### src/rtl/mips_multicycle_ctrl.sv
// mips_multicycle_ctrl: multi-cycle control sequencer for the MIPS Datapath.
// Accepts one instruction, then steps IDLE -> DECODE -> EXEC [-> MEM] [-> WB].
// Every output is a flop; the output logic computes each value for the state
// being entered, so an output is always aligned with the state it belongs to.
// Optional feature macro: CTRL_RETIRE_CNT_EN (retired-instruction counter).
//
// Handshake: an instruction transfers on a rising edge where o_instr_ready
// and i_instr_valid are both 1. o_instr_ready is high only in IDLE; while it
// is low, i_instr_valid is ignored and the source must keep the word waiting.
module mips_multicycle_ctrl #(
  parameter int RST_STATE_IDLE = 1
) (
  input  logic        i_clk,
  input  logic        i_rst,
  input  logic        i_instr_valid,
  input  logic [31:0] i_instr,
  input  logic        i_zero,
  output logic        o_instr_ready,
  output logic [4:0]  o_first5bits,
  output logic [4:0]  o_second5bits,
  output logic [15:0] o_immediate,
  output logic        o_regDst,
  output logic        o_ReadWriteRF,
  output logic        o_RFSource,
  output logic        o_AluSource,
  output logic [2:0]  o_AluControl,
  output logic        o_DMSource,
  output logic        o_DMValue,
  output logic        o_WriteEnDataMemory,
  output logic        o_ReadEnDataMemory,
  output logic        o_MemToReg,
  output logic        o_branch_taken,
  output logic        o_done,
  output logic        o_illegal,
  output logic [31:0] o_retired_cnt,
  output logic [2:0]  o_dbg_state
);

  if (RST_STATE_IDLE != 1) begin : g_param_check
    $error("RST_STATE_IDLE must be 1");
  end

  typedef enum logic [2:0] {S_IDLE = 3'd0, S_DECODE = 3'd1, S_EXEC = 3'd2,
                            S_MEM = 3'd3, S_WB = 3'd4} state_t;
  typedef enum logic [1:0] {K_ALU = 2'd0, K_LW = 2'd1, K_SW = 2'd2,
                            K_BEQ = 2'd3} kind_t;

  localparam logic [2:0] ALU_AND = 3'b000;
  localparam logic [2:0] ALU_OR  = 3'b001;
  localparam logic [2:0] ALU_ADD = 3'b101;
  localparam logic [2:0] ALU_SUB = 3'b110;
  localparam logic [2:0] ALU_SLT = 3'b111;

  state_t      r_state, w_next_state;
  kind_t       r_kind, w_dec_kind;
  logic        r_legal, w_dec_legal;
  logic [2:0]  w_dec_alu_ctrl;
  logic        w_dec_alu_src, w_dec_reg_dst, w_dec_mem_to_reg;
  logic        w_accept;
  logic        w_ready_n, w_illegal_n, w_rf_we_n, w_rd_n, w_wr_n;
  logic        w_beq_exec, w_taken_n, w_done_n;

  logic        r_ready, r_rf_we, r_rd, r_wr, r_taken, r_done, r_illegal;
  logic [4:0]  r_rs, r_rt;
  logic [15:0] r_imm;
  logic        r_reg_dst, r_alu_src, r_mem_to_reg;
  logic [2:0]  r_alu_ctrl;

  assign w_accept = (r_state == S_IDLE) && r_ready && i_instr_valid;

  // Decode the incoming word so its controls can be registered at accept.
  always_comb begin
    w_dec_legal      = 1'b0;
    w_dec_kind       = K_ALU;
    w_dec_alu_ctrl   = 3'b000;
    w_dec_alu_src    = 1'b0;
    w_dec_reg_dst    = 1'b0;
    w_dec_mem_to_reg = 1'b0;
    case (i_instr[31:26])
      6'h00: begin
        w_dec_legal      = 1'b1;
        w_dec_reg_dst    = 1'b1;
        w_dec_mem_to_reg = 1'b1;
        case (i_instr[5:0])
          6'h20:   w_dec_alu_ctrl = ALU_ADD;
          6'h22:   w_dec_alu_ctrl = ALU_SUB;
          6'h24:   w_dec_alu_ctrl = ALU_AND;
          6'h25:   w_dec_alu_ctrl = ALU_OR;
          6'h2A:   w_dec_alu_ctrl = ALU_SLT;
          default: begin
            w_dec_legal      = 1'b0;
            w_dec_reg_dst    = 1'b0;
            w_dec_mem_to_reg = 1'b0;
          end
        endcase
      end
      6'h08: begin
        w_dec_legal      = 1'b1;
        w_dec_alu_ctrl   = ALU_ADD;
        w_dec_alu_src    = 1'b1;
        w_dec_mem_to_reg = 1'b1;
      end
      6'h23: begin
        w_dec_legal    = 1'b1;
        w_dec_kind     = K_LW;
        w_dec_alu_ctrl = ALU_ADD;
        w_dec_alu_src  = 1'b1;
      end
      6'h2B: begin
        w_dec_legal    = 1'b1;
        w_dec_kind     = K_SW;
        w_dec_alu_ctrl = ALU_ADD;
        w_dec_alu_src  = 1'b1;
      end
      6'h04: begin
        w_dec_legal    = 1'b1;
        w_dec_kind     = K_BEQ;
        w_dec_alu_ctrl = ALU_SUB;
      end
      default: w_dec_legal = 1'b0;
    endcase
  end

  // State register.
  always_ff @(posedge i_clk) begin
    if (i_rst) r_state <= S_IDLE;
    else       r_state <= w_next_state;
  end

  // Instruction class latched at accept; steers the sequence after DECODE.
  always_ff @(posedge i_clk) begin
    if (i_rst) begin
      r_kind  <= K_ALU;
      r_legal <= 1'b0;
    end else if (w_accept) begin
      r_kind  <= w_dec_kind;
      r_legal <= w_dec_legal;
    end
  end

  // Next-state logic.
  always_comb begin
    w_next_state = r_state;
    case (r_state)
      S_IDLE:   if (w_accept) w_next_state = S_DECODE;
      S_DECODE: w_next_state = r_legal ? S_EXEC : S_IDLE;
      S_EXEC: begin
        case (r_kind)
          K_ALU:   w_next_state = S_WB;
          K_BEQ:   w_next_state = S_IDLE;
          default: w_next_state = S_MEM;
        endcase
      end
      S_MEM:    w_next_state = (r_kind == K_LW) ? S_WB : S_IDLE;
      S_WB:     w_next_state = S_IDLE;
      default:  w_next_state = S_IDLE;
    endcase
  end

  // Output logic: values for the state being entered on the next edge.
  // i_zero is sampled on the DECODE->EXEC edge; the SUB control is already
  // driven during DECODE, so the datapath zero flag is settled by then.
  always_comb begin
    w_ready_n   = (w_next_state == S_IDLE);
    w_illegal_n = w_accept && !w_dec_legal;
    w_rf_we_n   = (w_next_state == S_WB);
    w_rd_n      = (w_next_state == S_MEM) && (r_kind == K_LW);
    w_wr_n      = (w_next_state == S_MEM) && (r_kind == K_SW);
    w_beq_exec  = (w_next_state == S_EXEC) && (r_kind == K_BEQ);
    w_taken_n   = w_beq_exec && i_zero;
    w_done_n    = w_beq_exec || w_wr_n || w_rf_we_n;
  end

  // Output registers; fields and controls hold from accept to next accept.
  always_ff @(posedge i_clk) begin
    if (i_rst) begin
      r_ready      <= 1'b0;
      r_rf_we      <= 1'b0;
      r_rd         <= 1'b0;
      r_wr         <= 1'b0;
      r_taken      <= 1'b0;
      r_done       <= 1'b0;
      r_illegal    <= 1'b0;
      r_rs         <= 5'd0;
      r_rt         <= 5'd0;
      r_imm        <= 16'd0;
      r_reg_dst    <= 1'b0;
      r_alu_src    <= 1'b0;
      r_alu_ctrl   <= 3'b000;
      r_mem_to_reg <= 1'b0;
    end else begin
      r_ready   <= w_ready_n;
      r_rf_we   <= w_rf_we_n;
      r_rd      <= w_rd_n;
      r_wr      <= w_wr_n;
      r_taken   <= w_taken_n;
      r_done    <= w_done_n;
      r_illegal <= w_illegal_n;
      if (w_accept) begin
        r_rs         <= i_instr[25:21];
        r_rt         <= i_instr[20:16];
        r_imm        <= i_instr[15:0];
        r_reg_dst    <= w_dec_reg_dst;
        r_alu_src    <= w_dec_alu_src;
        r_alu_ctrl   <= w_dec_alu_ctrl;
        r_mem_to_reg <= w_dec_mem_to_reg;
      end
    end
  end

`ifdef CTRL_RETIRE_CNT_EN
  logic [31:0] r_retired_cnt;
  // Retired count steps together with o_done; wraps naturally at 2^32.
  always_ff @(posedge i_clk) begin
    if (i_rst)         r_retired_cnt <= 32'd0;
    else if (w_done_n) r_retired_cnt <= r_retired_cnt + 32'd1;
  end
  assign o_retired_cnt = r_retired_cnt;
`else
  assign o_retired_cnt = 32'd0;
`endif

  assign o_instr_ready       = r_ready;
  assign o_first5bits        = r_rs;
  assign o_second5bits       = r_rt;
  assign o_immediate         = r_imm;
  assign o_regDst            = r_reg_dst;
  assign o_ReadWriteRF       = r_rf_we;
  assign o_RFSource          = 1'b0;
  assign o_AluSource         = r_alu_src;
  assign o_AluControl        = r_alu_ctrl;
  assign o_DMSource          = 1'b0;
  assign o_DMValue           = 1'b0;
  assign o_WriteEnDataMemory = r_wr;
  assign o_ReadEnDataMemory  = r_rd;
  assign o_MemToReg          = r_mem_to_reg;
  assign o_branch_taken      = r_taken;
  assign o_done              = r_done;
  assign o_illegal           = r_illegal;
  assign o_dbg_state         = r_state;

endmodule

### config.mk
export PLATFORM = ihp-sg13g2
export DESIGN_NAME = mips_multicycle_ctrl
export DESIGN_NICKNAME = d
export VERILOG_FILES = /design/src/rtl/mips_multicycle_ctrl.sv
export SDC_FILE = /design/constraint.sdc
export NUM_CORES = 1
export LEC_CHECK = 0
export BUFFER_PORTS_ARGS = -buffer_cell sg13g2_buf_4
export CAP_MARGIN = 20
export CELL_PAD_IN_SITES_DETAIL_PLACEMENT = 1
export CELL_PAD_IN_SITES_GLOBAL_PLACEMENT = 2
export CORE_MARGIN = 30
export CORE_UTILIZATION = 31
export CTS_BUF_LIST = sg13g2_buf_16
export DETAILED_ROUTE_END_ITERATION = 12
export GPL_ROUTABILITY_DRIVEN = 0
export PLACE_DENSITY_LB_ADDON = 0.1
export RECOVER_POWER = 50
export SLEW_MARGIN = 20
export SYNTH_ARGS = -nofsm -noshare
export SYNTH_HDL_FRONTEND = slang
export SYNTH_SLANG_ARGS = --single-unit
### constraint.sdc
create_clock -name i_clk -period 1.6 [get_ports i_clk]
set_input_delay 0 -clock i_clk [delete_from_list [all_inputs] [get_ports i_clk]]
set_output_delay 0 -clock i_clk [all_outputs]
set_load 0.03 [all_outputs]
### ihp-sg13g2_excerpts/config.mk
# From ihp-sg13g2/config.mk (excerpt)
# A value set with ?= is a default, which the design's own settings replace.
export DONT_USE_CELLS += \
sg13g2_lgcp_1 \
sg13g2_sighold \
sg13g2_slgcp_1 \
sg13g2_dfrbp_2
export IO_PLACER_V ?= Metal2
export IO_PLACER_H ?= Metal3
export CORE_MARGIN ?= 17.5
export PLACE_DENSITY ?= 0.65
export MIN_ROUTING_LAYER    ?= Metal2
export MAX_ROUTING_LAYER    ?= Metal5
### ihp-sg13g2_excerpts/tech.lef
# From ihp-sg13g2/lef/sg13g2_tech.lef (excerpt)
LAYER Metal1
  TYPE ROUTING ;
  DIRECTION HORIZONTAL ;
  PITCH 0.42 ;
  WIDTH 0.16 ;
END Metal1
LAYER Metal2
  TYPE ROUTING ;
  DIRECTION VERTICAL ;
  PITCH 0.48 ;
  WIDTH 0.20 ;
END Metal2
LAYER Metal3
  TYPE ROUTING ;
  DIRECTION HORIZONTAL ;
  PITCH 0.42 ;
  WIDTH 0.20 ;
END Metal3
LAYER Metal4
  TYPE ROUTING ;
  DIRECTION VERTICAL ;
  PITCH 0.48 ;
  WIDTH 0.20 ;
END Metal4
LAYER Metal5
  TYPE ROUTING ;
  DIRECTION HORIZONTAL ;
  PITCH 0.42 ;
  WIDTH 0.20 ;
END Metal5
# From ihp-sg13g2/lef/sg13g2_stdcell.lef (excerpt)
SITE CoreSite
  CLASS CORE ;
  SIZE 0.48 BY 3.78 ;
END CoreSite
### ihp-sg13g2_excerpts/setRC.tcl
# From ihp-sg13g2/setRC.tcl (excerpt)
# Resistance in kohm and capacitance in pF, per um of wire. Final timing uses extracted values instead.
set_layer_rc -layer Metal2 -resistance 2.53519E-03 -capacitance 1.69121E-04
set_layer_rc -layer Metal3 -resistance 1.54329E-03 -capacitance 1.82832E-04
set_layer_rc -layer Metal4 -resistance 6.31424E-04 -capacitance 1.66454E-04
set_layer_rc -layer Metal5 -resistance 6.84051E-04 -capacitance 8.57431E-05
set_wire_rc -signal -resistance 2.07259E-03 -capacitance 1.73072E-04
set_wire_rc -clock -resistance 2.48603E-03 -capacitance 1.44812E-04
### ihp-sg13g2_excerpts/cells.lib
/* An excerpt, not the whole library; the values are those that the flow read. It holds, for a
   selection of cell families, the type with the most total area after synthesis of the first run.
   It also covers part of the worst setup path after synthesis of the first run. Some of that path's
   arcs have their delay table, in full. Other cells, attributes and tables are omitted. */
/* ihp-sg13g2/lib/sg13g2_stdcell_typ_1p20V_25C.lib */
library (sg13g2_stdcell_typ_1p20V_25C) {
  delay_model : table_lookup;
  capacitive_load_unit (1,pf);
  leakage_power_unit : "1pW";
  time_unit : "1ns";
  voltage_unit : "1V";
  nom_temperature : 25;
  nom_voltage : 1.2;
  operating_conditions (sg13g2_stdcell_typ_1p20V_25C) {
    process : 1;
    temperature : 25;
    voltage : 1.2;
  }
  lu_table_template (TIMING_DELAY_7x7ds1) {
    variable_1 : input_net_transition;
    variable_2 : total_output_net_capacitance;
  }
  cell (sg13g2_a21oi_1) {
    area : 9.072;
    cell_leakage_power : 114.477;
    pin (Y) {
      direction : "output";
      function : "!((A1*A2)+B1)";
      timing () {
        related_pin : "A2";
        timing_sense : negative_unate;
        timing_type : combinational;
        cell_rise (TIMING_DELAY_7x7ds1) {
          index_1 ("0.0186, 0.0966, 0.174, 0.3294, 0.6408, 1.263, 2.5074");
          index_2 ("0.001, 0.0234, 0.039, 0.0648, 0.108, 0.18, 0.3");
          values ( \
            "0.0549455, 0.186451, 0.276798, 0.42621, 0.675843, 1.09195, 1.7847", \
            "0.0831245, 0.219637, 0.310125, 0.459486, 0.709508, 1.12567, 1.81979", \
            "0.100136, 0.247476, 0.338835, 0.488364, 0.738427, 1.15533, 1.84734", \
            "0.12236, 0.296557, 0.393826, 0.546295, 0.796906, 1.21322, 1.90683", \
            "0.149599, 0.375366, 0.487611, 0.654506, 0.914106, 1.33362, 2.02739", \
            "0.180584, 0.486707, 0.627909, 0.826543, 1.11728, 1.56075, 2.26428", \
            "0.221985, 0.635455, 0.826465, 1.08257, 1.43728, 1.94731, 2.70578" \
          );
        }
      }
    }
    pin (A1) {
      direction : "input";
      capacitance : 0.00301392;
      rise_capacitance : 0.00298592;
      fall_capacitance : 0.00304192;
    }
    pin (A2) {
      direction : "input";
      capacitance : 0.00304949;
      rise_capacitance : 0.00309582;
      fall_capacitance : 0.00300316;
    }
    pin (B1) {
      direction : "input";
      capacitance : 0.00287829;
      rise_capacitance : 0.0029488;
      fall_capacitance : 0.00280779;
    }
  }
  cell (sg13g2_buf_1) {
    area : 7.2576;
    cell_leakage_power : 110.317;
    pin (X) {
      direction : "output";
      function : "A";
    }
    pin (A) {
      direction : "input";
      capacitance : 0.00226339;
      rise_capacitance : 0.00229273;
      fall_capacitance : 0.00223405;
    }
  }
  cell (sg13g2_dfrbpq_1) {
    area : 48.9888;
    cell_leakage_power : 510.516;
    pin (Q) {
      direction : "output";
      function : "IQ";
      timing () {
        related_pin : "CLK";
        timing_sense : non_unate;
        timing_type : rising_edge;
        cell_rise (TIMING_DELAY_7x7ds1) {
          index_1 ("0.0186, 0.0966, 0.174, 0.3294, 0.6408, 1.263, 2.5074");
          index_2 ("0.001, 0.0234, 0.039, 0.0648, 0.108, 0.18, 0.3");
          values ( \
            "0.156312, 0.221556, 0.264872, 0.336742, 0.456284, 0.655461, 0.98727", \
            "0.193883, 0.259702, 0.303134, 0.374646, 0.494267, 0.693571, 1.02603", \
            "0.219552, 0.28525, 0.328671, 0.400172, 0.519756, 0.718981, 1.05283", \
            "0.258003, 0.323679, 0.367198, 0.438686, 0.558207, 0.75734, 1.0894", \
            "0.313349, 0.378983, 0.422406, 0.494019, 0.613563, 0.812697, 1.14462", \
            "0.389671, 0.455303, 0.498808, 0.570266, 0.689911, 0.889149, 1.22102", \
            "0.492522, 0.55849, 0.601935, 0.673454, 0.793027, 0.992345, 1.32417" \
          );
        }
      }
    }
    pin (CLK) {
      direction : "input";
      capacitance : 0.00276968;
      rise_capacitance : 0.00296935;
      fall_capacitance : 0.00253673;
    }
    pin (D) {
      direction : "input";
      capacitance : 0.00141962;
      rise_capacitance : 0.00140953;
      fall_capacitance : 0.00142972;
    }
    pin (RESET_B) {
      direction : "input";
      capacitance : 0.00508666;
      rise_capacitance : 0.00509659;
      fall_capacitance : 0.00507838;
    }
    ff (IQ,IQN) {
      clear : "RESET_B'";
      clocked_on : "CLK";
      next_state : "D";
    }
  }
  cell (sg13g2_nand2_1) {
    area : 7.2576;
    cell_leakage_power : 81.2456;
    pin (Y) {
      direction : "output";
      function : "!(A*B)";
    }
    pin (A) {
      direction : "input";
      capacitance : 0.00288593;
      rise_capacitance : 0.00292764;
      fall_capacitance : 0.00284422;
    }
    pin (B) {
      direction : "input";
      capacitance : 0.00297812;
      rise_capacitance : 0.00309603;
      fall_capacitance : 0.0028602;
    }
  }
  cell (sg13g2_or2_1) {
    area : 9.072;
    pin (X) {
      direction : "output";
      function : "(A+B)";
      timing () {
        related_pin : "A";
        timing_sense : positive_unate;
        timing_type : combinational;
        cell_rise (TIMING_DELAY_7x7ds1) {
          index_1 ("0.0186, 0.0966, 0.174, 0.3294, 0.6408, 1.263, 2.5074");
          index_2 ("0.001, 0.0234, 0.039, 0.0648, 0.108, 0.18, 0.3");
          values ( \
            "0.0563667, 0.122341, 0.165774, 0.237463, 0.357008, 0.555979, 0.887581", \
            "0.0935304, 0.160028, 0.203514, 0.275138, 0.394738, 0.594669, 0.925671", \
            "0.117497, 0.184864, 0.228309, 0.299867, 0.419418, 0.618627, 0.95038", \
            "0.152188, 0.221451, 0.264793, 0.336617, 0.45612, 0.655116, 0.987167", \
            "0.198737, 0.275622, 0.318411, 0.389313, 0.508599, 0.707384, 1.03908", \
            "0.261431, 0.350174, 0.393657, 0.464476, 0.583084, 0.781821, 1.1128", \
            "0.339497, 0.449747, 0.495955, 0.566761, 0.686559, 0.884863, 1.21571" \
          );
        }
      }
    }
    pin (A) {
      direction : "input";
      capacitance : 0.00246875;
      rise_capacitance : 0.0024593;
      fall_capacitance : 0.00247819;
    }
    pin (B) {
      direction : "input";
      capacitance : 0.00229712;
      rise_capacitance : 0.00234896;
      fall_capacitance : 0.00224527;
    }
  }
}
# [After elaboration in Yosys (flattened, before gate mapping)]
# Index checks and enable logic that the tools add are counted.
[word_totals] ff_bits=45 mem_bits_rw=0 latchBits=0 rom_bits=0 in_bits=36 memories=0
[classes] muxes=13 multipliers=0 n_lt_le_gt_ge=0 n_reduce_logical=17 eq_ne=18 bitwise_logic=0 n_shift=0 add_sub_neg=0 div_mod_pow=0
[ops] cell="$eq 6x6->1 const B" n=7
[ops] cell="$pmux 3 s4" n=2
[ops] cell="$eq 3x2->1 const B" n=4
[ops] cell="$pmux 3 s3" n=1
[ops] cell="$logic_and 1x1->1" n=7
[ops] cell="$eq 6x3->1 const B" n=1
[ops] cell="$eq 6x4->1 const B" n=1
[ops] cell="$logic_not 3->1" n=2
[ops] cell="$logic_not 6->1" n=1
[ops] cell="$mux 3" n=2
[ops] cell="$pmux 2 s3" n=1
[ops] cell="$pmux 3 s2" n=1
[ops] cell="$reduce_or 5->1" n=1
[ops] cell="$eq 2x2->1 const B" n=2
[ops] cell="$pmux 1 s2" n=2
[ops] cell="$reduce_or 4->1" n=1
[ops] cell="$eq 3x1->1 const B" n=1
[ops] cell="$eq 3x3->1 const B" n=1
[ops] cell="$mux 1" n=3
[ops] cell="$reduce_or 3->1" n=1
[ops] cell="$eq 2x1->1 const B" n=1
[ops] cell="$logic_not 2->1" n=1
[ops] cell="$logic_or 1x1->1" n=2
[ops] cell="$mux 2" n=1
[ops] cell="$logic_not 1->1" n=1

# [Depth between registers and ports, before layout]
# Gate-level depths: netlist of the first run.
[logic_depth] ltp_word=9 mapped_depth=6 ltp_nobuf=4

# [Worst setup path before layout of the first run]
# No wires, ideal clock.
[synth_path] kind="reg2reg" startpoint="reg o_ReadWriteRF (netlist name)" endpoint="reg r_imm[10] (netlist: o_immediate[10])" slack_ns=0.588 period_less_slack_ns=1.012 arrival_ns=0.885 stages_incl_launch_ff=7 setup_ns=0.126 path_cell_list="dfrbpq_1 or2_1 or2_1 buf_4 buf_4 nand2_1 a21oi_1"
[synth_lines] element="to (signal assigned)" line="202" text="r_imm <= i_instr[15:0];"
[synth_lines] element="to (decl)" line="65" text="logic [15:0] r_imm;"

# [Worst setup path in the final report of the first run]
[layout_path] startpoint="reg r_state[0] (netlist: o_dbg_state[0])" endpoint="reg r_imm[13] (netlist: o_immediate[13])"
[layout_via] elab_chain_len=3
[layout_lines] element="from (decl)" line="54" text="state_t r_state, w_next_state;"
[layout_lines] element="from (signal assigned)" line="127" text="else r_state <= w_next_state;"
[layout_lines] element="$logic_not 3->1" line="69" text="assign w_accept = (r_state == S_IDLE) && r_ready && i_instr_valid;"
[layout_lines] element="$logic_and 1x1->1 (2 in series)" line="69"
# No other way between the ends.
# A chain may end at the register's enable or synchronous reset.

# [Cells and area after synthesis of the first run, for the excerpt's cell types]
[synth_cells_by_type] cell="dfrbpq_1" n=44 area_um2=2155.5
[synth_cells_by_type] cell="nand2_1" n=58 area_um2=420.9
[synth_cells_by_type] cell="a21oi_1" n=36 area_um2=326.6
[synth_cells_by_type] cell="buf_1" n=40 area_um2=290.3
[synth_cells_by_type] cell="or2_1" n=4 area_um2=36.3
[synth_cells_by_type] cell="other types (26)" n=71 area_um2=774.7
[synth_cells_by_type] cell="all cells" n=253 area_um2=4004.3

# [Worst setup path after synthesis of the first run, arc by arc]
# No wires, ideal clock.
[synth_path_start] kind="reg2reg" launch_clock_arrival_ns=0.0000
[synth_arcs] cell="dfrbpq_1" pins="CLK -> Q" edges="rise -> rise" input_slew_ns=0.0000 output_load_pF=0.0543 arc_delay_ns=0.2983
[synth_arcs] cell="or2_1" pins="B -> X" edges="rise -> rise" input_slew_ns=0.2268 output_load_pF=0.0142 arc_delay_ns=0.1582
[synth_arcs] cell="or2_1" pins="A -> X" edges="rise -> rise" input_slew_ns=0.0715 output_load_pF=0.0039 arc_delay_ns=0.0900
[synth_arcs] cell="buf_4" pins="A -> X" edges="rise -> rise" input_slew_ns=0.0284 output_load_pF=0.0344 arc_delay_ns=0.1034
[synth_arcs] cell="buf_4" pins="A -> X" edges="rise -> rise" input_slew_ns=0.0511 output_load_pF=0.0310 arc_delay_ns=0.1129
[synth_arcs] cell="nand2_1" pins="B -> Y" edges="rise -> fall" input_slew_ns=0.0486 output_load_pF=0.0030 arc_delay_ns=0.0533
[synth_arcs] cell="a21oi_1" pins="A2 -> Y" edges="fall -> rise" input_slew_ns=0.0517 output_load_pF=0.0014 arc_delay_ns=0.0694
[synth_path_end] arrival_ns=0.8854 t_required_ns=1.4738 slack_ns=0.5884

==> impl_metrics.py, run 1 <==
metrics = {
    "floorplanning": {
        "std_cell_rows": 30,
        "start_util_pct": 31.2,
        "dieArea_sq_um": 30200,
        "io_pins": 113,
        "die_w_microns": 174,
        "die-height_microns": 174,
        "core_region_area_sq_um": 12800,
        "n_tap_cell": 0,
    },
    "layout": {
        "area.growth.synth_to_final_pct": 44.6,
        "cell_area_after_layout_sq_um": 5790,
        "finalNetCount": 441,
        "drive_gt1_share_pct": 12.5,
        "layout.filler_cells": 911,
        "diodes": 0,
    },
    "timing": {
        "finalHoldViolations": 0,
        "tightestPinTransition_ns": 0.228,
        "max_freq_mhz": 684,
        "fin_worst_skew_ns": 0.00128,
        "layout_min_cycle_time_ns": 1.46,
        "finalCritPeriodShare_pct": 91.3,
        "remaining_max_slew_budget_at_the_tightest_pin_pct": 90.9,
        "setup_violations": 0,
        "slew_violations": 0,
        "fanout_violations": 0,
        "unrepaired_setup_endpoints_after_global_routing": "no",
        "fin_tns_setup_ns": 0,
    },
    "route": {
        "dr_total_vias": 1916,
        "routed_via_density": 4.71,
        "metal3_length_mm": 5.05,
        "drtPass1Iterations": 4,
        "antenna_left": 0,
        "route.detailed.drc": 0,
        "routed_wl_mm": 10.9,
        "drt_first_iter_violations": 68,
        "metal4RoutedLength_microns": 41,
        "wire_per_inst_microns": 26.9,
        "wirelength_metal2_mm": 5.86,
    },
    "pwr": {
        "netSwitchingPower_uw": 556,
        "clkPwrFrac_pct": 38.6,
        "power_per_cell_area_nw_per_um2": 525,
        "sequentialPowerShare_pct": 51.4,
        "static_leakage_uw": 0.440,
        "power.internal_uw": 2480,
        "p_total_uw": 3040,
        "power_switching_share_pct": 18.3,
        "vdd.ir_drop.worst_mv": 5.45,
        "share_comb_of_total_power_pct": 9.9,
    },
    "outcome": {
        "outcome": "finished, final reports clean",
    },
    "flow_run": {
        "cap_viol_max_count": 0,
    },
    "critical_path": {
        "worst_r2r_startpoint": "o_dbg_state[0]",
        "endpoint_kind": "flip-flop",
        "crit_path_max_fanout": 8,
        "worstSetupPathType": "reg2reg",
        "critPathArrivalTime_ns": 1.50,
        "worst_r2r_path_depth": 7,
        "startpoint_type": "flip-flop",
        "setup.worst_path.start": "o_dbg_state[0]",
        "worst_ep_required_time_ns": 1.64,
        "critPathCapture": "o_immediate[13]",
        "setup.reg_to_reg.worst_slack_ns": 0.14,
        "critical_path.reg2reg.endpoint": "o_immediate[13]",
    },
    "clocking": {
        "tritoncts.num_buffers": 9,
        "ctsRootBufferMaster": "sg13g2_buf_16",
        "clk_latency_ns": 0.16,
        "tritoncts": "built",
        "clockBufferDepth": 2,
        "clkSlewWorstSetupHoldPaths_ns": 0.02,
        "clock_tree.htree_level_count": 3,
        "clkSinkCount": 44,
    },
    "global_route": {
        "grt_antenna_before_repair": 0,
        "grtUsageTotal_pct": 5.10,
        "grt_first_pass_wirelength_mm": 16.7,
        "grt-ovfl-total": 0,
        "grt_start_max_net_pins": 9,
        "vias_in_the_first_global_route": 2285,
    },
    "synthesis": {
        "synth-warning-count": 1,
        "synth.top_cells.by_area": "sg13g2_dfrbpq_1 (54%), sg13g2_nand2_1 (11%), sg13g2_a21oi_1 (8.2%), sg13g2_buf_1 (7.2%), sg13g2_buf_8 (2.4%)",
        "synth_top_area_share_pct": 53.8,
        "synthesis.area_per_instance_sq_um": 15.8,
        "dominantRegCellSynth": "sg13g2_dfrbpq_1",
        "distinct_cells_synth": 31,
        "yosys.area.top_type": "sg13g2_dfrbpq_1",
        "synth_most_common_cell": "sg13g2_nand2_1",
        "synth_cells": 253,
        "synthesis.area_sq_um": 4000,
        "yosys_register_bits": 44,
        "synthTopCellsByCount": "sg13g2_nand2_1 (58), sg13g2_dfrbpq_1 (44), sg13g2_buf_1 (40)",
        "seq_area_frac_synth_pct": 53.8,
    },
    "placed_design": {
        "io_buffers": 77,
        "dpl_cell_area_sq_um": 5380,
        "dp_hpwl_mm": 9.15,
    },
    "min_path": {
        "min_path_type": "in2reg",
    },
}
## critical path, cell delays in order (launching register included)
cell,delay (ns)
sg13g2_dfrbpq_1,0.22
sg13g2_nand3b_1,0.19
sg13g2_nor2_2,0.14
sg13g2_buf_4,0.15
sg13g2_buf_2,0.13
sg13g2_nand2_1,0.07
sg13g2_a21oi_1,0.07
sg13g2_dlygate4sd3_1,0.38
## worst min-delay path by stage
stage                startpoint               to  slack [ns]  depth (start not counted)
finish               i_instr[6]   o_immediate[6]        0.01                          3
global route         i_instr[4]   o_immediate[4]       0.005                          3
CTS                 i_instr[10]  o_immediate[10]      0.0003                          3
detailed placement       i_zero   o_branch_taken        0.16                          2
global placement         i_zero   o_branch_taken        0.16                          2
floorplan                i_zero   o_branch_taken        0.09                          1
## cells by family (layout without fill, tap and decap cells)
logic type      after synthesis  in the layout  synth area share, %
flops                        44             44                 53.8
simple gates                104            104                 22.0
buf+inv                      52            129                 11.4
compound gates               47             47                 10.9
xor+xnor                      3              3                 1.09
other cells                   2             79                0.362
mux                           1              1                0.453
## stage by stage
step | instances | hold slack (ns) | setup WS [ns] | util, %
finish | 407 | 0.0125 | 0.139 | 45.1
detailed placement | 377 | 0.162 | 0.378 | 41.9
floorplan | 330 | 0.0905 | 0.588 | -
global route | 407 | 0.00541 | 0.00325 | 45.1
global placement | 377 | 0.159 | 0.385 | 41.9
CTS | 407 | 0.000317 | 0.0426 | 47.4
## layer usage
| metal | vias up | share of wire, % | track usage, % |
|---|---|---|---|
| Metal1 | 1072 | - | - |
| Metal2 | 840 | 54 | 12.4 |
| Metal3 | 4 | 46 | 8.42 |
| Metal4 | 0 | 0.37 | 0 |
| Metal5 | - | 0 | 0 |
## layout make-up
type | count | area, sq um | area share [%]
tie | 79 | 573 | 9.90
timing repair buffer | 111 | 1230 | 21.2
inverter | 5 | 27.2 | 0.470
clock inverter | 4 | 21.8 | 0.376
multi-input combinational | 155 | 1380 | 23.8
clock buffer | 9 | 408 | 7.05
sequential | 44 | 2160 | 37.2
## power by group through the flow
stage	registers, uW	clock network (uW)	logic (uW)
floorplan	1610	0	160
global placement	1580	0	295
detailed placement	1580	0	296
CTS	1570	1200	322
global route	1570	1250	335
finish	1560	1170	302
## timing repair
item | 4_1_cts | 5_1_grt
hold buffers | 17 | 0
gates resized for setup | 0 | 2
endpoints found under the setup margin | 0 | 1
endpoints found under the hold margin | 18 | 0
setup buffers | 0 | 0
## registers in the layout (all words and copies together) (netlist names)
signal / flops
o_immediate: 16
o_first5bits: 5
o_second5bits: 5
o_AluControl: 3
o_dbg_state: 2
r_kind: 2
o_AluSource: 1
o_MemToReg: 1
o_ReadEnDataMemory: 1
o_ReadWriteRF: 1
o_WriteEnDataMemory: 1
o_branch_taken: 1
o_done: 1
o_illegal: 1
o_instr_ready: 1
o_regDst: 1
r_legal: 1
## layout by cell type (no fill, tap or decap), types with 3 or more instances in the layout
| master | count |
|---|---|
| sg13g2_nand2_1 | 58 |
| sg13g2_buf_1 | 55 |
| sg13g2_dfrbpq_1 | 44 |
| sg13g2_tiehi | 44 |
| sg13g2_a21oi_1 | 36 |
| sg13g2_buf_4 | 36 |
| sg13g2_tielo | 35 |
| sg13g2_dlygate4sd3_1 | 17 |
| sg13g2_nor2_1 | 9 |
| sg13g2_inv_1 | 9 |
| sg13g2_buf_16 | 9 |
| sg13g2_o21ai_1 | 8 |
| sg13g2_nor3_1 | 5 |
| sg13g2_nor2b_1 | 4 |
| sg13g2_nand2b_1 | 4 |
| sg13g2_or2_1 | 4 |
| sg13g2_nor4_1 | 4 |
| sg13g2_nand3_1 | 3 |
| sg13g2_nand3b_1 | 3 |
| sg13g2_buf_2 | 3 |
Power figures use the tool's default switching activity.
==> inputs of run 2 (changes only) <==
==> constraint.sdc (replaced) <==
create_clock -name i_clk -period 1.9 [get_ports i_clk]
set_input_delay 0 -clock i_clk [delete_from_list [all_inputs] [get_ports i_clk]]
set_output_delay 0 -clock i_clk [all_outputs]
set_load 0.03 [all_outputs]
==> run 2 against run 1 <==
Count of clock-buffer cells in the layout unchanged. Critical endpoint is now o_immediate[12]. Sequential share of layout area barely moved. Global-route usage fell by 0.054 points.
==> impl_metrics.py, run 2 (same netlist as run 1, synthesis figures left out) <==
metrics = {
    "outcome": {
        "outcome": "finished, final reports clean",
    },
    "layout": {
        "layout.filler_cells": 919,
        "area.growth.synth_to_final_pct": 44.5,
        "drive_gt1_share_pct": 11.5,
        "fin_cells": 407,
        "diodes": 0,
        "largest_register_ff_count": 16,
        "utilization_pct": 45.1,
        "finalNetCount": 441,
        "commonest_cells_after_routing_fill_and_taps_aside": "sg13g2_nand2_1 (58), sg13g2_buf_1 (58), sg13g2_dfrbpq_1 (44), sg13g2_tiehi (44), sg13g2_a21oi_1 (36)",
        "cell_area_after_layout_sq_um": 5790,
    },
    "placed_design": {
        "dp_hpwl_mm": 9.10,
        "io_buffers": 77,
        "dpl_cell_area_sq_um": 5370,
        "placed_cells_incl_taps": 376,
    },
    "critical_path": {
        "endpoint_kind": "flip-flop",
        "crit_path_max_fanout": 8,
        "startpoint_type": "flip-flop",
        "worstSetupPathType": "reg2reg",
        "worst_ep_required_time_ns": 1.93,
        "critPathArrivalTime_ns": 1.29,
    },
    "route": {
        "wirelength_metal2_mm": 6.06,
        "metal3_length_mm": 4.95,
        "drtPass1Iterations": 4,
        "dr_total_vias": 1956,
        "route.detailed.drc": 0,
        "antenna_left": 0,
        "metal4RoutedLength_microns": 36,
        "routed_wl_mm": 11.0,
        "drt_first_iter_violations": 45,
        "wire_per_inst_microns": 27.1,
        "routed_via_density": 4.81,
    },
    "clocking": {
        "tritoncts": "built",
        "tritoncts.num_buffers": 9,
        "ctsRootBufferMaster": "sg13g2_buf_16",
        "clockBufferDepth": 2,
        "post_cts_resized": 0,
        "clkSinkCount": 44,
        "clk_latency_ns": 0.16,
        "clock_tree.htree_level_count": 3,
        "clkSlewWorstSetupHoldPaths_ns": 0.02,
    },
    "global_route": {
        "grt_antenna_before_repair": 0,
        "grt.metal4_usage_pct": 0,
        "metal3_usage_pct": 7.91,
        "grt_start_max_net_pins": 9,
        "grt-ovfl-total": 0,
        "vias_in_the_first_global_route": 2192,
        "globalRoute.busiestLayer": "Metal2",
        "metal2_usage_pct": 12.8,
        "grtUsageTotal_pct": 5.04,
        "grt_first_pass_wirelength_mm": 16.5,
    },
    "timing": {
        "layout_min_cycle_time_ns": 1.26,
        "finalCritPeriodShare_pct": 66.5,
        "remaining_max_slew_budget_at_the_tightest_pin_pct": 90.8,
        "setup_violations": 0,
        "fin_worst_skew_ns": 0.00188,
        "fin_tns_setup_ns": 0,
        "tightestPinTransition_ns": 0.232,
        "fanout_violations": 0,
        "finalHoldViolations": 0,
        "slew_violations": 0,
        "unrepaired_setup_endpoints_after_global_routing": "no",
        "max_freq_mhz": 792,
    },
    "floorplanning": {
        "io_pins": 113,
        "die_w_microns": 174,
        "std_cell_rows": 30,
        "die-height_microns": 174,
        "start_util_pct": 31.2,
        "core_region_area_sq_um": 12800,
        "dieArea_sq_um": 30200,
        "n_tap_cell": 0,
    },
    "pwr": {
        "p_total_uw": 2560,
        "vdd.ir_drop.worst_mv": 5.86,
        "static_leakage_uw": 0.437,
        "power_per_cell_area_nw_per_um2": 443,
    },
    "flow_run": {
        "cap_viol_max_count": 0,
    },
    "min_path": {
        "min_path_type": "in2reg",
    },
}
==> run 2: per-layer routing <==
layer   vias to the layer above  part of all wire [%]
Metal3                       14                    45
Metal4                        0                  0.33
Metal1                     1068                     -
Metal2                      874                    55
Metal5                        -                     0
==> run 2: area by class of cell <==
| class | count | area (sq um) | share of cell area (%) |
|---|---|---|---|
| clock buffer | 9 | 408 | 7.05 |
| clock inverter | 4 | 21.8 | 0.376 |
| inverter | 5 | 27.2 | 0.470 |
| multi-input combinational | 155 | 1380 | 23.8 |
| sequential | 44 | 2160 | 37.2 |
| tie | 79 | 573 | 9.91 |
| timing repair buffer | 111 | 1220 | 21.1 |
==> run 2: metrics by stage <==
step	hold slack, ns	setup WS [ns]
after floorplan	0.0905	0.888
after global placement	0.158	0.680
after detailed placement	0.159	0.643
after CTS	0.00173	0.599
after global routing	0.00486	0.487
final	0.0161	0.637
==> run 2: final timing paths <==
| kind | slack [ns] | end | startpoint | cells after the start |
|---|---|---|---|---|
| min | 0.02 | o_immediate[7] | i_instr[7] | 3 |
| min reg2reg | 0.29 | o_immediate[0] | o_immediate[0] | 2 |
| max reg2reg | 0.64 | o_immediate[12] | o_dbg_state[1] | 6 |
| max | 0.64 | o_immediate[12] | o_dbg_state[1] | 6 |
==> run 2: critical path, stage by stage (launching register included) <==
cell             delay, ns
sg13g2_dfrbpq_1       0.21
sg13g2_or2_1          0.15
sg13g2_or2_1          0.17
sg13g2_buf_1          0.20
sg13g2_buf_1          0.20
sg13g2_nand2_1        0.10
sg13g2_a21oi_1        0.09
==> run 2: what timing repair did <==
item                       4_1_cts  5_1_grt
hold buffers                    18        0
hold endpoints to repair        20        0
setup buffers                    0        0
setup endpoints to repair        0        0
==> run 2: power breakdown <==
group	switching [uW]	total, uW	internal [uW]
Combinational	160	253	92.5
Sequential	13.4	1320	1300
Clock	302	996	694
Total	475	2560	2090
==> inputs of run 3 (changes only) <==
--- a/config.mk
+++ b/config.mk
@@ -5,12 +5,13 @@
 export SDC_FILE = /design/constraint.sdc
 export NUM_CORES = 1
 export LEC_CHECK = 0
+export ABC_AREA = 1
 export BUFFER_PORTS_ARGS = -buffer_cell sg13g2_buf_4
 export CAP_MARGIN = 20
 export CELL_PAD_IN_SITES_DETAIL_PLACEMENT = 1
 export CELL_PAD_IN_SITES_GLOBAL_PLACEMENT = 2
 export CORE_MARGIN = 30
-export CORE_UTILIZATION = 31
+export CORE_UTILIZATION = 28
 export CTS_BUF_LIST = sg13g2_buf_16
 export DETAILED_ROUTE_END_ITERATION = 12
 export GPL_ROUTABILITY_DRIVEN = 0
==> constraint.sdc (replaced) <==
create_clock -name i_clk -period 1.28 [get_ports i_clk]
set_input_delay 0 -clock i_clk [delete_from_list [all_inputs] [get_ports i_clk]]
set_output_delay 0 -clock i_clk [all_outputs]
set_load 0.03 [all_outputs]
==> run 3 against run 2 <==
Non-clock buffer count decreased by 14. Combinational power rose by 63%. Count of clock-buffer cells in the layout unchanged. Area after synthesis increased by 0.95%. Via count decreased by 3.0%. Sequential power is 51% higher. Global-route usage is 0.44 points lower. Die area grew 7.6%. Clock power grew 49%. Highest routed layer unchanged.
==> impl_metrics.py, run 3 <==
metrics = {
    "global_route": {
        "grt-ovfl-total": 0,
        "grt_start_max_net_pins": 9,
        "vias_in_the_first_global_route": 2153,
        "grt_first_pass_wirelength_mm": 16.1,
        "grtUsageTotal_pct": 4.61,
        "grt_antenna_before_repair": 0,
    },
    "timing": {
        "postLayoutSetupSlackWorst_ns": 0.170,
        "remaining_max_slew_budget_at_the_tightest_pin_pct": 91.8,
        "tightestPinTransition_ns": 0.207,
        "setup_violations": 0,
        "fanout_violations": 0,
        "fin_tns_setup_ns": 0,
        "slew_violations": 0,
        "finalCritPeriodShare_pct": 86.7,
        "max_freq_mhz": 901,
        "layout_min_cycle_time_ns": 1.11,
        "fin_worst_skew_ns": 0.00211,
        "finalHoldViolations": 0,
        "unrepaired_setup_endpoints_after_global_routing": "no",
    },
    "synthesis": {
        "synthesis.area_sq_um": 4040,
        "yosys.area.top_type": "sg13g2_dfrbpq_1",
        "synth.top_cells.by_area": "sg13g2_dfrbpq_1 (53%), sg13g2_o21ai_1 (7.6%), sg13g2_a21oi_1 (7.4%), sg13g2_buf_1 (6.5%), sg13g2_inv_1 (4.8%)",
        "dominantRegCellSynth": "sg13g2_dfrbpq_1",
        "synth_top_area_share_pct": 53.3,
        "synth_cells": 269,
        "synthTopCellsByCount": "sg13g2_dfrbpq_1 (44), sg13g2_buf_1 (36), sg13g2_inv_1 (36)",
        "synth_most_common_cell": "sg13g2_dfrbpq_1",
        "synth-warning-count": 1,
        "seq_area_frac_synth_pct": 53.3,
        "distinct_cells_synth": 26,
        "yosys_register_bits": 44,
        "synthesis.area_per_instance_sq_um": 15.0,
    },
    "min_path": {
        "min_path_type": "in2reg",
    },
    "clocking": {
        "ctsRootBufferMaster": "sg13g2_buf_16",
        "clkSinkCount": 44,
        "post_cts_resized": 0,
        "tritoncts.num_buffers": 9,
        "clk_latency_ns": 0.16,
        "tritoncts": "built",
        "clkSlewWorstSetupHoldPaths_ns": 0.02,
        "clock_tree.htree_level_count": 3,
        "clockBufferDepth": 2,
    },
    "floorplanning": {
        "die-height_microns": 180,
        "std_cell_rows": 31,
        "die_w_microns": 180,
        "io_pins": 113,
        "start_util_pct": 28.9,
        "n_tap_cell": 0,
        "dieArea_sq_um": 32500,
        "core_region_area_sq_um": 14000,
    },
    "critical_path": {
        "slowest_stage_cell_on_the_critical_path": "sg13g2_dfrbpq_1",
        "cp_num_buf_inv": 2,
        "critPathArrivalTime_ns": 1.15,
        "endpoint_kind": "flip-flop",
        "worst_ep_required_time_ns": 1.32,
        "startpoint_type": "flip-flop",
        "cp_cell_sequence": "nor3_2 > nand2_2 > buf_1 > buf_1 > o21ai_1 > a21oi_1",
        "worstSetupPathType": "reg2reg",
        "crit_path_top_cell_by_count": "sg13g2_buf_1",
        "crit_family": "simple AND/OR/NAND/NOR gates",
        "critical-path-max-stage-delay_ns": 0.22,
        "crit_path_max_fanout": 8,
    },
    "route": {
        "dr_total_vias": 1897,
        "route.detailed.drc": 0,
        "routed_wl_mm": 11.0,
        "wire_per_inst_microns": 26.9,
        "drtPass1Iterations": 4,
        "antenna_left": 0,
        "routed_via_density": 4.64,
        "drt_first_iter_violations": 71,
    },
    "placed_design": {
        "dp_slack_ns": 0.163,
        "dp_hpwl_mm": 9.48,
        "io_buffers": 77,
        "dpl_cell_area_sq_um": 5460,
    },
    "layout": {
        "finalNetCount": 443,
        "drive_gt1_share_pct": 15.4,
        "largest_register_ff_count": 16,
        "cell_area_after_layout_sq_um": 5600,
        "layout_commonest_cell": "sg13g2_buf_1",
        "commonest_cells_after_routing_fill_and_taps_aside": "sg13g2_buf_1 (59), sg13g2_dfrbpq_1 (44), sg13g2_tiehi (44)",
        "area.growth.synth_to_final_pct": 38.6,
        "layout.filler_cells": 1033,
        "diodes": 0,
    },
    "flow_run": {
        "cap_viol_max_count": 0,
    },
    "pwr": {
        "vdd.ir_drop.worst_mv": 9.73,
        "static_leakage_uw": 0.516,
        "power_per_cell_area_nw_per_um2": 693,
    },
    "outcome": {
        "outcome": "finished, final reports clean",
    },
}
==> run 3: logic make-up (layout without fill, tap and decap cells) <==
group	count (synthesis)	in the layout	share of synthesized area (%)
compound gates	69	69	15.8
buf+inv	87	150	15.9
simple gates	66	66	14.3
xor+xnor	1	1	0.359
other cells	2	79	0.359
flops	44	44	53.3
==> run 3: where the power goes <==
group / total, uW / switching, uW / internal (uW)
Sequential: 1990 / 25.5 / 1960
Clock: 1480 / 449 / 1030
Combinational: 412 / 283 / 128
Total: 3880 / 758 / 3120
==> run 3: layout make-up <==
type	count	area [sq um]	share of cell area [%]
flip-flops and latches	44	2160	38.5
clock buffers	9	408	7.29
multi-input cells	136	1230	22.0
repair buffers	97	976	17.4
clock inverters	4	21.8	0.389
inverters	40	236	4.21
tie cells	79	573	10.2
==> run 3: repair_timing <==
item                                   4_1_cts  5_1_grt
endpoints found under the hold margin        1        0
setup buffers                                0        0
hold buffers                                 1        0
==> run 3: worst reg2reg max path: cells and delay by family, from the launching register on <==
family	cells	stage delay (ns)
flip-flops	1	0.22
buffers and inverters	2	0.31
AO/OA/AOI/OAI	2	0.13
AND/OR/NAND/NOR	2	0.32
==> run 3: path summary, 6_finish.rpt <==
| path | start | endpoint | slack [ns] | cells past startpoint |
|---|---|---|---|---|
| max reg2reg | o_dbg_state[0] | o_second5bits[1] | 0.17 | 6 |
| max | o_dbg_state[0] | o_second5bits[1] | 0.17 | 6 |
| min | i_instr[5] | o_immediate[5] | 0.01 | 3 |
| min reg2reg | o_immediate[15] | o_immediate[15] | 0.28 | 2 |
==> run 3: per-stage QoR <==
step	std cells	power (uW)	utilization (%)	hold slack (ns)
2_1_floorplan	346	2280	-	0.0955
3_3_place_gp	395	2450	39.0	0.163
3_5_place_dp	395	2460	39.0	0.162
4_1_cts	409	3960	42.2	0.00264
5_1_grt	409	4000	40.0	0.00505
6_report	409	3880	40.0	0.0132
==> run 3: layer usage <==
metal   track usage (%)  vias to the layer above  wire length [microns]  part of all wire (%)
Metal4                0                        0                     34                  0.31
Metal2             10.7                      841                   5610                    51
Metal1                -                     1052                      -                     -
Metal3             7.98                        4                   5370                    49
Metal5                0                        -                      0                     0
